[src/rtl/pipe_mem_arbiter.sv]
// Arbiter and stall controller for the single-port memory shared by the IF and MEM
// pipeline stages. Data accesses win in IDLE, and an access in flight is never preempted.
module pipe_mem_arbiter #(
  parameter int AW  = 32,
  parameter int DW  = 32,
  parameter int TMO = 255
) (
  input  logic          clock,
  input  logic          reset,
  input  logic          if_req,
  input  logic [AW-1:0] if_addr,
  output logic [DW-1:0] if_rdata,
  input  logic          m_req,
  input  logic          m_we,
  input  logic [AW-1:0] m_addr,
  input  logic [DW-1:0] m_wdata,
  output logic [DW-1:0] m_rdata,
  output logic          mem_req,
  output logic          mem_we,
  output logic [AW-1:0] mem_addr,
  output logic [DW-1:0] mem_wdata,
  input  logic [DW-1:0] mem_rdata,
  input  logic          mem_ready,
  output logic          pc_en,
  output logic          ifid_en,
  output logic          ifid_nop,
  output logic          pipe_en,
  output logic          mw_nop,
  output logic          tmo_err
);

  localparam int CW = $clog2(TMO + 1);
  localparam logic [CW-1:0] TMO_C = CW'(TMO);

  typedef enum logic [1:0] {IDLE, BUSY_IF, BUSY_D} state_t;

  state_t        state, state_nx;
  logic [AW-1:0] own_addr;
  logic [DW-1:0] own_wdata;
  logic          own_we;
  logic [DW-1:0] ibuf;
  logic          ibuf_valid;
  logic [CW-1:0] wait_cnt, wait_cnt_nx;
  logic          busy, grant_d, grant_f, d_own, f_own;
  logic          d_done, f_done, d_wait, f_wait;

  always_ff @(posedge clock or posedge reset) begin
    if (reset) state <= IDLE;
    else       state <= state_nx;
  end

  // In IDLE the requester drives the memory directly; once busy, the captured owner does.
  always_comb begin
    state_nx  = state;
    busy      = (state != IDLE);
    grant_d   = ~busy & m_req;
    grant_f   = ~busy & ~m_req & if_req & ~ibuf_valid;
    d_own     = grant_d | (state == BUSY_D);
    f_own     = grant_f | (state == BUSY_IF);
    mem_req   = (d_own | f_own) & ~reset;
    mem_addr  = if_addr;
    mem_wdata = '0;
    mem_we    = 1'b0;
    if (busy) begin
      mem_addr  = own_addr;
      mem_wdata = own_wdata;
      mem_we    = d_own & own_we;
    end else if (grant_d) begin
      mem_addr  = m_addr;
      mem_wdata = m_wdata;
      mem_we    = m_we;
    end
    d_done = d_own & mem_ready;
    f_done = f_own & mem_ready;
    d_wait = m_req & ~d_done;
    f_wait = if_req & ~ibuf_valid & ~f_done;
    case (state)
      IDLE: begin
        if (grant_d & ~mem_ready)      state_nx = BUSY_D;
        else if (grant_f & ~mem_ready) state_nx = BUSY_IF;
      end
      BUSY_IF, BUSY_D: begin
        if (mem_ready) state_nx = IDLE;
      end
      default: state_nx = IDLE;
    endcase
  end

  always_ff @(posedge clock or posedge reset) begin
    if (reset) begin
      own_addr  <= '0;
      own_wdata <= '0;
      own_we    <= 1'b0;
    end else if (grant_d | grant_f) begin
      own_addr  <= mem_addr;
      own_wdata <= mem_wdata;
      own_we    <= mem_we;
    end
  end

  // Only busy cycles count as waiting; the grant cycle itself is not a wait state.
  always_comb begin
    wait_cnt_nx = wait_cnt;
    if (busy & ~mem_ready) begin
      if (wait_cnt != TMO_C) wait_cnt_nx = wait_cnt + 1'b1;
    end else if (mem_ready) begin
      wait_cnt_nx = '0;
    end
  end

  always_ff @(posedge clock or posedge reset) begin
    if (reset) begin
      wait_cnt <= '0;
      tmo_err  <= 1'b0;
    end else begin
      wait_cnt <= wait_cnt_nx;
      if (wait_cnt_nx == TMO_C) tmo_err <= 1'b1;
    end
  end

  // A fetch finishing while the pipe is frozen for data must be parked, or it would be lost.
  always_ff @(posedge clock or posedge reset) begin
    if (reset) begin
      ibuf       <= '0;
      ibuf_valid <= 1'b0;
    end else if (f_done & d_wait) begin
      ibuf       <= mem_rdata;
      ibuf_valid <= 1'b1;
    end else if (pc_en) begin
      ibuf_valid <= 1'b0;
    end
  end

  assign pipe_en  = ~d_wait;
  assign mw_nop   = d_wait;
  assign ifid_en  = ~d_wait;
  assign ifid_nop = f_wait & ~d_wait;
  assign pc_en    = ~d_wait & ~f_wait;
  assign m_rdata  = mem_rdata;
  assign if_rdata = ibuf_valid ? ibuf : mem_rdata;

endmodule

[config.mk]
export PLATFORM = asap7
export DESIGN_NAME = pipe_mem_arbiter
export DESIGN_NICKNAME = d
export VERILOG_FILES = /design/src/rtl/pipe_mem_arbiter.sv
export SDC_FILE = /design/constraint.sdc
export NUM_CORES = 1
export LEC_CHECK = 0
export ABC_AREA = 1
export BUFFER_PORTS_ARGS = -buffer_cell BUFx2_ASAP7_75t_R
export CORE_UTILIZATION = 45
export CORNER = TC
export DETAILED_ROUTE_END_ITERATION = 7
export PLACE_DENSITY_LB_ADDON = 0.05
export SLEW_MARGIN = 20
export SYNTH_ARGS = -nofsm -noshare
export SYNTH_HDL_FRONTEND = slang
export SYNTH_SLANG_ARGS = --single-unit
[constraint.sdc]
# times in ps, capacitances in fF
create_clock -name clock -period 2300 [get_ports clock]
set_input_delay 575 -clock clock [delete_from_list [all_inputs] [get_ports clock]]
set_output_delay 575 -clock clock [all_outputs]
set_load 2 [all_outputs]
[asap7_excerpts/config.mk]
# Some lines of asap7/config.mk
# A value set with ?= is a default, which the design's own settings replace.
export DONT_USE_CELLS          = *x1p*_ASAP7* *xp*_ASAP7*
export DONT_USE_CELLS          += SDF* ICG*
export MIN_ROUTING_LAYER       ?= M2
export MIN_CLK_ROUTING_LAYER   ?= M4
export MAX_ROUTING_LAYER       ?= M7
[asap7_excerpts/tech.lef]
# Some lines of asap7/lef/asap7_tech_1x_201209.lef
LAYER M2
  TYPE ROUTING ;
  DIRECTION HORIZONTAL ;
  WIDTH 0.018 ;
  PITCH 0.045 0.036 ;
END M2
LAYER M3
  TYPE ROUTING ;
  DIRECTION VERTICAL ;
  PITCH 0.036 ;
  WIDTH 0.018 ;
END M3
LAYER M4
  TYPE ROUTING ;
  DIRECTION HORIZONTAL ;
  PITCH 0.048 ;
  WIDTH 0.024 ;
END M4
LAYER M5
  TYPE ROUTING ;
  DIRECTION VERTICAL ;
  PITCH 0.048 ;
  WIDTH 0.024 ;
END M5
LAYER M6
  TYPE ROUTING ;
  DIRECTION HORIZONTAL ;
  PITCH 0.064 ;
  WIDTH 0.032 ;
END M6
LAYER M7
  TYPE ROUTING ;
  DIRECTION VERTICAL ;
  PITCH 0.064 ;
  WIDTH 0.032 ;
  TYPE ROUTING ;
  DIRECTION VERTICAL ;
END M7
# Some lines of asap7/lef/asap7sc7p5t_28_R_1x_220121a.lef
SITE asap7sc7p5t
  CLASS CORE ;
  SIZE 0.054 BY 0.270 ;
END asap7sc7p5t
[asap7_excerpts/setRC.tcl]
# Some lines of asap7/setRC.tcl
# Resistance in kohm and capacitance in fF, per um of wire. Final timing uses extracted values instead.
set_layer_rc -layer M2 -resistance 4.62311E-02 -capacitance 1.84542E-01
set_layer_rc -layer M3 -resistance 3.63251E-02 -capacitance 1.53955E-01
set_layer_rc -layer M4 -resistance 2.03083E-02 -capacitance 1.89434E-01
set_layer_rc -layer M5 -resistance 1.93005E-02 -capacitance 1.71593E-01
set_layer_rc -layer M6 -resistance 1.18619E-02 -capacitance 1.76146E-01
set_layer_rc -layer M7 -resistance 1.25311E-02 -capacitance 1.47030E-01
set_wire_rc -signal -resistance 3.23151E-02 -capacitance 1.73323E-01
set_wire_rc -clock -resistance 5.13971E-02 -capacitance 1.44549E-01
[asap7_excerpts/cells.lib]
/* Parts of the Liberty data used for synthesis and timing (excerpt, values as in the source).
   Cells: for some kinds of gate, the type with the most total area after synthesis of the first
   run. It also covers part of the worst setup path after synthesis of the first run. Some of that
   path's arcs have their delay table, with only the index points near the path's slews and loads.
   Of an arc's conditions, only those that set its delay on the path are kept. Units and nominal
   conditions, the same in each file, are given once. Other cells, attributes and tables are
   omitted. */
/* asap7/lib/NLDM/asap7sc7p5t_AO_RVT_TT_nldm_211120.lib.gz */
library (asap7sc7p5t_AO_RVT_TT_nldm_211120) {
  delay_model : table_lookup;
  capacitive_load_unit (1,ff);
  leakage_power_unit : "1pW";
  time_unit : "1ps";
  voltage_unit : "1V";
  nom_temperature : 25;
  nom_voltage : 0.7;
  operating_conditions (PVT_0P7V_25C) {
    process : 1;
    temperature : 25;
    voltage : 0.7;
  }
  cell (AO21x1_ASAP7_75t_R) {
    area : 0.08748;
    leakage_power () {
      value : 121.333;
    }
    pin (Y) {
      direction : output;
      function : "(A1 * A2) + (B)";
    }
    pin (A1) {
      direction : input;
      capacitance : 0.556025;
      rise_capacitance : 0.556025;
      fall_capacitance : 0.547479;
    }
    pin (A2) {
      direction : input;
      capacitance : 0.57002;
      rise_capacitance : 0.57002;
      fall_capacitance : 0.56961;
    }
    pin (B) {
      direction : input;
      capacitance : 0.570737;
      rise_capacitance : 0.56451;
      fall_capacitance : 0.570737;
    }
  }
}
/* asap7/lib/NLDM/asap7sc7p5t_INVBUF_RVT_TT_nldm_220122.lib.gz */
library (asap7sc7p5t_INVBUF_RVT_TT_nldm_211120) {
  lu_table_template (delay_template_7x7_x1) {
    variable_1 : input_net_transition;
    variable_2 : total_output_net_capacitance;
  }
  cell (INVx1_ASAP7_75t_R) {
    area : 0.04374;
    pin (Y) {
      direction : output;
      function : "!A";
      timing () {
        related_pin : "A";
        timing_sense : negative_unate;
        timing_type : combinational;
        cell_rise (delay_template_7x7_x1) {
          index_1 ("5, 10");
          index_2 ("23.04, 46.08");
          values ( \
            "95.0852, 185.841", \
            "96.774, 187.526" \
          );
        }
      }
    }
    pin (A) {
      direction : input;
      capacitance : 0.619928;
      rise_capacitance : 0.619928;
      fall_capacitance : 0.619647;
    }
  }
}
/* asap7/lib/NLDM/asap7sc7p5t_OA_RVT_TT_nldm_211120.lib.gz */
library (asap7sc7p5t_OA_RVT_TT_nldm_211120) {
  lu_table_template (delay_template_7x7_x1) {
    variable_1 : input_net_transition;
    variable_2 : total_output_net_capacitance;
  }
  cell (OA21x2_ASAP7_75t_R) {
    area : 0.10206;
    pin (Y) {
      direction : output;
      function : "(A1 * B) + (A2 * B)";
      timing () {
        related_pin : "B";
        timing_sense : positive_unate;
        timing_type : combinational;
        when : "(A1 * !A2)";
        cell_rise (delay_template_7x7_x1) {
          index_1 ("80, 160, 320");
          index_2 ("1.44, 2.88, 5.76");
          values ( \
            "35.3927, 39.2085, 45.718", \
            "43.9124, 47.909, 54.5765", \
            "55.1543, 59.5648, 66.5564" \
          );
        }
      }
    }
    pin (A1) {
      direction : input;
      capacitance : 0.554684;
      rise_capacitance : 0.547145;
      fall_capacitance : 0.554684;
    }
    pin (A2) {
      direction : input;
      capacitance : 0.584891;
      rise_capacitance : 0.583924;
      fall_capacitance : 0.584891;
    }
    pin (B) {
      direction : input;
      capacitance : 0.572654;
      rise_capacitance : 0.572654;
      fall_capacitance : 0.565111;
    }
  }
}
/* asap7/lib/NLDM/asap7sc7p5t_SEQ_RVT_TT_nldm_220123.lib */
library (asap7sc7p5t_SEQ_RVT_TT_nldm_220123) {
  cell (DFFASRHQNx1_ASAP7_75t_R) {
    area : 0.37908;
    leakage_power () {
      value : 288.555;
    }
    pin (QN) {
      direction : output;
      function : "IQN";
    }
    pin (CLK) {
      direction : input;
      capacitance : 0.462899;
      rise_capacitance : 0.462899;
      fall_capacitance : 0.461096;
    }
    pin (D) {
      direction : input;
      capacitance : 0.561679;
      rise_capacitance : 0.561679;
      fall_capacitance : 0.558755;
    }
    pin (RESETN) {
      direction : input;
      capacitance : 0.73979;
      rise_capacitance : 0.73979;
      fall_capacitance : 0.737324;
    }
    pin (SETN) {
      direction : input;
      capacitance : 1.07945;
      rise_capacitance : 1.07724;
      fall_capacitance : 1.07945;
    }
    ff (IQN,IQNN) {
      clear : "!SETN";
      clocked_on : "CLK";
      next_state : "!D";
      preset : "!RESETN";
    }
  }
}
/* asap7/lib/NLDM/asap7sc7p5t_SIMPLE_RVT_TT_nldm_211120.lib.gz */
library (asap7sc7p5t_SIMPLE_RVT_TT_nldm_211120) {
  cell (NOR2x1_ASAP7_75t_R) {
    area : 0.08748;
    leakage_power () {
      value : 82.0628;
    }
    pin (Y) {
      direction : output;
      function : "(!A * !B)";
    }
    pin (A) {
      direction : input;
      capacitance : 1.00136;
      rise_capacitance : 0.963743;
      fall_capacitance : 1.00136;
    }
    pin (B) {
      direction : input;
      capacitance : 1.01718;
      rise_capacitance : 1.01718;
      fall_capacitance : 1.01471;
    }
  }
}
**Word-level counts from Yosys, hierarchy flattened**

Index checks and enable logic that the tools add are counted.

- Bits of input ports: 134
- Logic and storage cells: 66
- Memory bits (writable): 0
- Output and inout port bits: 136
- Memories: 0
- Bits in latches: 0
- Bits in read-only memories: 0
- Bits in registers: 109

- Add/subtract/negate cells: 1
- Magnitude comparators: 0
- Div/mod/pow operators: 0
- Reductions and logical operators: 5
- Eq/ne operators: 6
- Muxes and demuxes: 16
- Shifts and indexed selects: 0
- Multiply operators: 0
- Bitwise operators: 30

Operator list:

| kind | number |
|---|---|
| 32-bit two-way mux | 5 |
| 8-bit two-way mux | 3 |
| 1-bit bitwise AND | 17 |
| 1-bit NOT | 9 |
| 8-bit by 1-bit adder with 8-bit output (second input constant) | 1 |
| 8-bit equality test (second input constant) | 1 |
| 8-bit inequality test (second input constant) | 1 |
| 2-bit two-way mux | 3 |
| 1-bit two-way mux | 4 |
| 1-bit bitwise OR | 4 |
| 2-bit one-hot mux with 2 select lines | 1 |
| 2-bit nonzero test | 2 |
| 3-bit inequality test (second input constant) | 1 |
| 2-bit by 1-bit equality test with 1-bit output (second input constant) | 1 |
| 2-bit equality test (second input constant) | 1 |
| 2-bit logical NOT | 1 |
| 2-bit inequality test (second input constant) | 1 |
| 2-bit AND reduction | 1 |
| 2-bit OR reduction | 1 |

**Longest topological paths before layout**

Gate-level depths: netlist of the first run.

- Depth after elaboration: 13
- Mapped depth: 10
- Depth with buffers taken out: 8

**Worst setup path before layout of the first run**

OpenSTA, ideal clock, no wires.

- Path kind: input to output
- From: input port reset
- To: output port mem_req
- Slack: 742.9 ps
- Path buffers: 0
- Required time: 1725.0 ps
- Arrival time: 982.1 ps
- Stages: 2
- Cells stage by stage: INVx1 OA21x2

- Longest elaborated chain between the ends: 2

RTL lines:

| element | RTL line | text |
|---|---|---|
| from (decl) | 9 | `input logic reset,` |
| 1-bit NOT | 60 | `mem_req = (d_own \| f_own) & ~reset;` |
| 1-bit bitwise AND | 60 |  |
| to (decl) | 18 | `output logic mem_req,` |

Every way passes these cells.

**Final worst setup path of the first run**

- From: input port m_req
- To: output port mem_req

- Longest elaborated chain between the ends: 7
- Elaborated cells between the ends (all ways): 9
- Those cells by class: bitwise: 9

RTL lines:

| element | RTL line | text |
|---|---|---|
| from (decl) | 13 | `input logic m_req,` |
| 1-bit NOT | 57 | `grant_f = ~busy & ~m_req & if_req & ~ibuf_valid;` |
| 1-bit bitwise AND (3 in a row) | 57 |  |
| 1-bit bitwise OR | 59 | `f_own = grant_f \| (state == BUSY_IF);` |
| 1-bit bitwise OR * | 60 |  |
| 1-bit bitwise AND * | 60 |  |

Mark *: on every way between the ends. The rest lies on a longest branch, timed or not.

**Use of the excerpt's cells after synthesis of the first run**

Instances and area:

| library cell | number | area of all instances (µm²) |
|---|---|---|
| DFFASRHQNx1 | 109 | 41.320 |
| NOR2x1 | 138 | 12.072 |
| AO21x1 | 98 | 8.573 |
| INVx1 | 55 | 2.406 |
| OA21x2 | 3 | 0.306 |
| other types (23) | 263 | 27.308 |
| total | 666 | 91.985 |

**Slew, load and delay along the worst setup path after synthesis of the first run**

OpenSTA, ideal clock, no wires.

- Path kind: input to output
- Arrival at the input port: 575.0 ps

Arc by arc:

| library cell | pins | transitions | slew at the input (ps) | fanout | load (fF) | arc delay (ps) | output arrival (ps) |
|---|---|---|---|---|---|---|---|
| INVx1 | A -> Y | fall -> rise | 0.0 | 110 | 81.21 | 322.5 | 897.5 |
| OA21x2 | B -> Y | rise -> rise | 707.9 | 1 | 2.00 | 84.5 | 982.1 |

- Arrival time: 982.1 ps
- Required time: 1725.0 ps
- Slack: 742.9 ps

==> results.toml, run 1 <==
[timing]
fin_crit_ps = 1543
worst_pin_slew_ps = 212
skew_ps = 5.20
period_share_pct = 67.1
clock.fmax_ghz = 0.648
hold_violations = 0
final_max_slew_viol_count = 0
rsz0062_at_grt = "false"
slew_headroom_pct = 33.8
finalSetupViolations = 0
fin_tns_setup_ps = 0

[clocking]
cts_resized = 0
clkTransAtPathRegs_ps = 30
root_buffer = "BUFx4"
clock_sinks = 109
tritoncts = "done"
holdBufCountCts = 0
cts_buffers = 9
clock_latency_ps = 67
htree_num_levels = 3
clockBufferDepth = 2
cts_setup_buffers = 0

[yosys]
yosysTopAreaCellShare_pct = 44.9
ys_async_sr_fraction_pct = 100
ys_types = 28
synth-seq-cells = 109
synth-main-ff-cell = "DFFASRHQNx1"
yosys.cell_count.top_type = "NOR2x1"
synth-seq-area-share_pct = 44.9
ys_top_cells_by_area = "DFFASRHQNx1 (45%), NOR2x1 (13%), AO21x1 (9.3%), BUFx2 (7.8%), AO221x1 (5.1%)"
synthesis.area_um2 = 92.0
yosys_warnings = 1
yosysTopAreaCell = "DFFASRHQNx1"
avgSynthCellArea_um2 = 0.138
synth_commonest_cells = "NOR2x1 (138), DFFASRHQNx1 (109), BUFx2 (99)"
synthCells = 666

[detailed_routing]
vias = 7150
wl_per_cell_um = 2.03
routed_wl_um = 2140
drt-initial-drc-count = 249
viasPerCell = 6.80
antenna_left = 0
drt_first_pass_iters = 4
drc = 0

[die]
die_w_um = 16.3
start_util_pct = 46.0
rows = 52
die_h_um = 16.3
core_um2 = 200
die-area_um2 = 266
io_pins = 270

[cells_and_area]
antennaDiodeCount = 0
drive_above_1_share_pct = 32.4
ff_latch_area_um2 = 41.3
nets = 1077
fill_cells = 1111
area_growth_pct = 22.3
multi_input_area_um2 = 39.1
final_area_um2 = 113

[min_path]
min_path_type = "reg -> reg"

[worst_setup_path]
cp-end-kind = "primary output"
crit_path_max_fanout = 65
setup.worst_path.class = "in -> out"
critPathArrivalTime_ps = 968
startpoint_type = "primary input"
critPathRequiredTime_ps = 1725

[flow_run]
drv_cap = 0

[global_route]
grt_max_degree = 67
grtUsageTotal_pct = 9.58
grt_pass1_wl_um = 3320
grt-ovfl-total = 0
grt_pass1_vias = 6868

[placed_design]
io_buffers = 269
placed_cell_area_um2 = 111
hpwlAfterDp_um = 1600
gp_congestion = 0.599

[status]
outcome = "finished, final reports clean"

[pwr]
power.density_nw_per_um2 = 1470
max-vdd-ir-drop_uv = 471
p_leak_uw = 0.0685
sequential cells by signal, summed over array words and instances, names as in the netlist:
name / cells
ibuf: 32
own_addr: 32
own_wdata: 32
wait_cnt: 8
state: 2
ibuf_valid: 1
own_we: 1
tmo_err: 1
path summary, 6_finish.rpt:
kind                       slack, ps               endpoint                  from  cells past startpoint
min in group asynchronous        536   ibuf[28]$_DFFE_PP0P_                 reset                      2
hold / removal                    56    tmo_err$_DFFE_PP0P_   tmo_err$_DFFE_PP0P_                      1
hold reg to reg                   56    tmo_err$_DFFE_PP0P_   tmo_err$_DFFE_PP0P_                      1
setup / recovery                 757                mem_req                 m_req                      7
max in group asynchronous       1600  wait_cnt[2]$_DFF_PP0_                 reset                      3
setup reg to reg                1826    ibuf[6]$_DFFE_PP0P_  state[0]$_DFFE_PP0P_                      8
worst max-delay path, cell delays in order:
cell    delay, ps
BUFx2          62
INVx1          36
AO21x1         87
INVx2          21
BUFx3          88
OA21x2         50
BUFx2          22
metal layers:
metal | vias to the layer above | global-route usage [%] | routed length [um]
M7 | - | 0 | 0
M6 | 0 | 0 | 0
M5 | 0 | 4.65 | 156
M4 | 150 | 4.34 | 265
M3 | 517 | 17.9 | 967
M2 | 3819 | 20.6 | 748
M1 | 2664 | - | -
cells in the final DEF (no fill, tap or decap), types with 2 or more instances in the layout:
cell and count:
INVx1 52, BUFx10 2, BUFx4 9, OAI21x1 10
NOR2x2 2, INVx3 3, NOR2x1 138, AO32x1 34
DFFASRHQNx1 109, XOR2x2 2, BUFx3 6, NOR3x1 2
OA21x2 3, BUFx2 269, AOI21x1 8, AND3x1 2
NAND2x1 12, AO21x1 98, TIEHIx1 109, INVx2 2
XNOR2x2 2, AO22x1 32, AO221x1 32
area by class of cell:
class                   count  share of cell area [%]
multi-input cells         384                    34.8
inverters                  55                    2.19
tie cells                 109                    4.24
clock inverters             4                   0.324
repair buffers            275                    17.9
flip-flops and latches    109                    36.7
clock buffers              11                    1.18
well taps                 104                    2.70
metrics by stage:
step / util, % / instances / power (uW) / setup WS, ps / hold WS, ps
4_1_cts: 56.2 / 1051 / 166 / 764 / 55.9
2_1_floorplan: - / 774 / 124 / 743 / 53.5
6_report: 56.2 / 1051 / 165 / 757 / 55.6
3_3_place_gp: 55.4 / 1036 / 135 / 772 / 56.4
3_5_place_dp: 55.4 / 1036 / 136 / 764 / 57.0
5_1_grt: 56.2 / 1051 / 171 / 743 / 58.1
logic make-up after synthesis:
logic type / share of synthesized area [%]
flip-flops: 44.9
AO/OA/AOI/OAI: 26.1
AND/OR/NAND/NOR: 15.7
XOR/XNOR: 0.697
other: 0.0476
buffers and inverters: 12.5
report_power, final:
part | switching [uW] | internal, uW | total [uW] | leakage [uW]
sequential | 10.7 | 64.1 | 74.8 | 0.0182
combinational | 30.7 | 29.2 | 59.9 | 0.0482
clock | 18.6 | 11.7 | 30.3 | 0.00212
(Power assumes the default switching activity.)
==> run 2: changes to the inputs <==
==> constraint.sdc (replaced) <==
# times in ps, capacitances in fF
create_clock -name clock -period 1390 [get_ports clock]
set_input_delay 347.5 -clock clock [delete_from_list [all_inputs] [get_ports clock]]
set_output_delay 347.5 -clock clock [all_outputs]
set_load 2 [all_outputs]
==> results.toml, run 2 (same netlist as run 1, synthesis figures left out) <==
[placed_design]
post-place-ws_ps = 310
hpwlAfterDp_um = 1590
gp_congestion = 0.599
io_buffers = 269

[die]
die_w_um = 16.3
rows = 52
io_pins = 270
die-area_um2 = 266
die_h_um = 16.3
start_util_pct = 46.0
core_um2 = 200

[clocking]
cts_setup_buffers = 0
cts_resized = 0
root_buffer = "BUFx4"
clkTransAtPathRegs_ps = 32
cts_buffers = 9
clockBufferDepth = 2
htree_num_levels = 3
clock_latency_ps = 68
tritoncts = "done"
clock_sinks = 109
holdBufCountCts = 0

[detailed_routing]
viasPerCell = 6.86
wl_m2_um = 751
drt-initial-drc-count = 208
dr.max_layer_used = "M5"
wl_per_cell_um = 2.02
wl_m4_um = 265
drc = 0
drt_first_pass_iters = 5
antenna_left = 0
vias = 7216
wl_m3_um = 959
routed_wl_um = 2130

[timing]
hold_violations = 0
slew_headroom_pct = 28.0
rsz0062_at_grt = "false"
hold_ws_ps = 56.1
finalSetupViolations = 0
setup_ws_ps = 297
worst_pin_slew_ps = 230
clock.fmax_ghz = 0.915
fin_crit_ps = 1093
period_share_pct = 78.6
final_max_slew_viol_count = 0
skew_ps = 5.69
fin_tns_setup_ps = 0

[cells_and_area]
layout_common_cells = "BUFx2 (269), NOR2x1 (138), DFFASRHQNx1 (109), TIEHIx1 (109), AO21x1 (98)"
drive_above_1_share_pct = 32.5
final_common_cell = "BUFx2"
fin_util_pct = 56.5
nets = 1077
area_growth_pct = 22.9
largestRegisters = "ibuf: 32 flops, own_addr: 32 flops, own_wdata: 32 flops"
antennaDiodeCount = 0

[worst_setup_path]
startpoint_type = "primary input"
critPathArrivalTime_ps = 745
critPathRequiredTime_ps = 1043
cp_cell_sequence = "BUFx2 > INVx1 > AO21x1 > INVx2 > BUFx3 > OA21x2 > BUFx2"
cp_slowest_cell = "AO21x1"
crit_path_max_fanout = 65
slowest_delay_ps = 89
critical_path.most_common_cell = "BUFx2"
setup.worst_path.class = "in -> out"
cp-end-kind = "primary output"

[global_route]
grt_max_degree = 67
grt_pass1_vias = 6825
grtUsageTotal_pct = 9.43
grt-ovfl-total = 0
grt_pass1_wl_um = 3300

[pwr]
intPower_uw = 173
pwr-share-seq_pct = 45.2
power.density_nw_per_um2 = 2420
power_frac_clock_pct = 18.6
switching_share_pct = 36.8
p_switching_uw = 101
p_leak_uw = 0.0685
pwr-share-comb_pct = 36.2
max-vdd-ir-drop_uv = 791

[flow_run]
drv_cap = 0

[min_path]
min_path_type = "reg -> reg"

[status]
outcome = "finished, final reports clean"
-- run 2: changes by cell type in the layout (fill, tap and decap cells not counted), sizes merged --
cell and change:
CKINVDC +2, INV -1
-- run 2: routing by layer --
layer | global-route usage, % | vias to the layer above
M7 | 0 | -
M6 | 0 | 0
M5 | 4.45 | 0
M4 | 4.11 | 152
M3 | 17.4 | 533
M2 | 20.8 | 3866
M1 | - | 2665
-- run 2: final cells by class --
class,count,area [um^2]
Tie cell,109,4.77
Multi-Input combinational cell,384,39.1
Inverter,55,2.46
Fill cell,1086,87.1
Tap cell,104,3.03
Timing Repair Buffer,275,20.1
Sequential cell,109,41.3
Clock inverter,5,0.919
Clock buffer,11,1.27
-- run 2: stage by stage --
step	instance area, um^2	cells	power (uW)
final	113	1052	274
after global routing	113	1052	283
after detailed placement	111	1036	225
after floorplan	96.7	774	205
after global placement	111	1036	224
after CTS	113	1052	275
-- run 2: worst max-delay path, delay by kind of cell --
kind,cells,cell delay (ps)
AOI/OAI and AO/OA,2,140
buffers and inverters,5,229
-- run 2: path summary, 6_finish.rpt --
kind | from | to | slack (ps) | cells after the start
max | m_req | mem_req | 297 | 7
max in group asynchronous | reset | wait_cnt[3]$_DFF_PP0_ | 915 | 3
min reg2reg | tmo_err$_DFFE_PP0P_ | tmo_err$_DFFE_PP0P_ | 56 | 1
min in group asynchronous | reset | ibuf[28]$_DFFE_PP0P_ | 306 | 2
min | tmo_err$_DFFE_PP0P_ | tmo_err$_DFFE_PP0P_ | 56 | 1
max reg2reg | state[0]$_DFFE_PP0P_ | ibuf[6]$_DFFE_PP0P_ | 909 | 8
-- run 2: power groups by stage --
| stage | clock [uW] | sequential (uW) | combinational [uW] |
|---|---|---|---|
| 5_1_grt | 54.3 | 125 | 104 |
| 6_report | 51.0 | 124 | 99.2 |
| 4_1_cts | 52.0 | 124 | 99.4 |
| 2_1_floorplan | 0 | 124 | 80.9 |
| 3_5_place_dp | 0 | 127 | 98.9 |
| 3_3_place_gp | 0 | 126 | 98.1 |
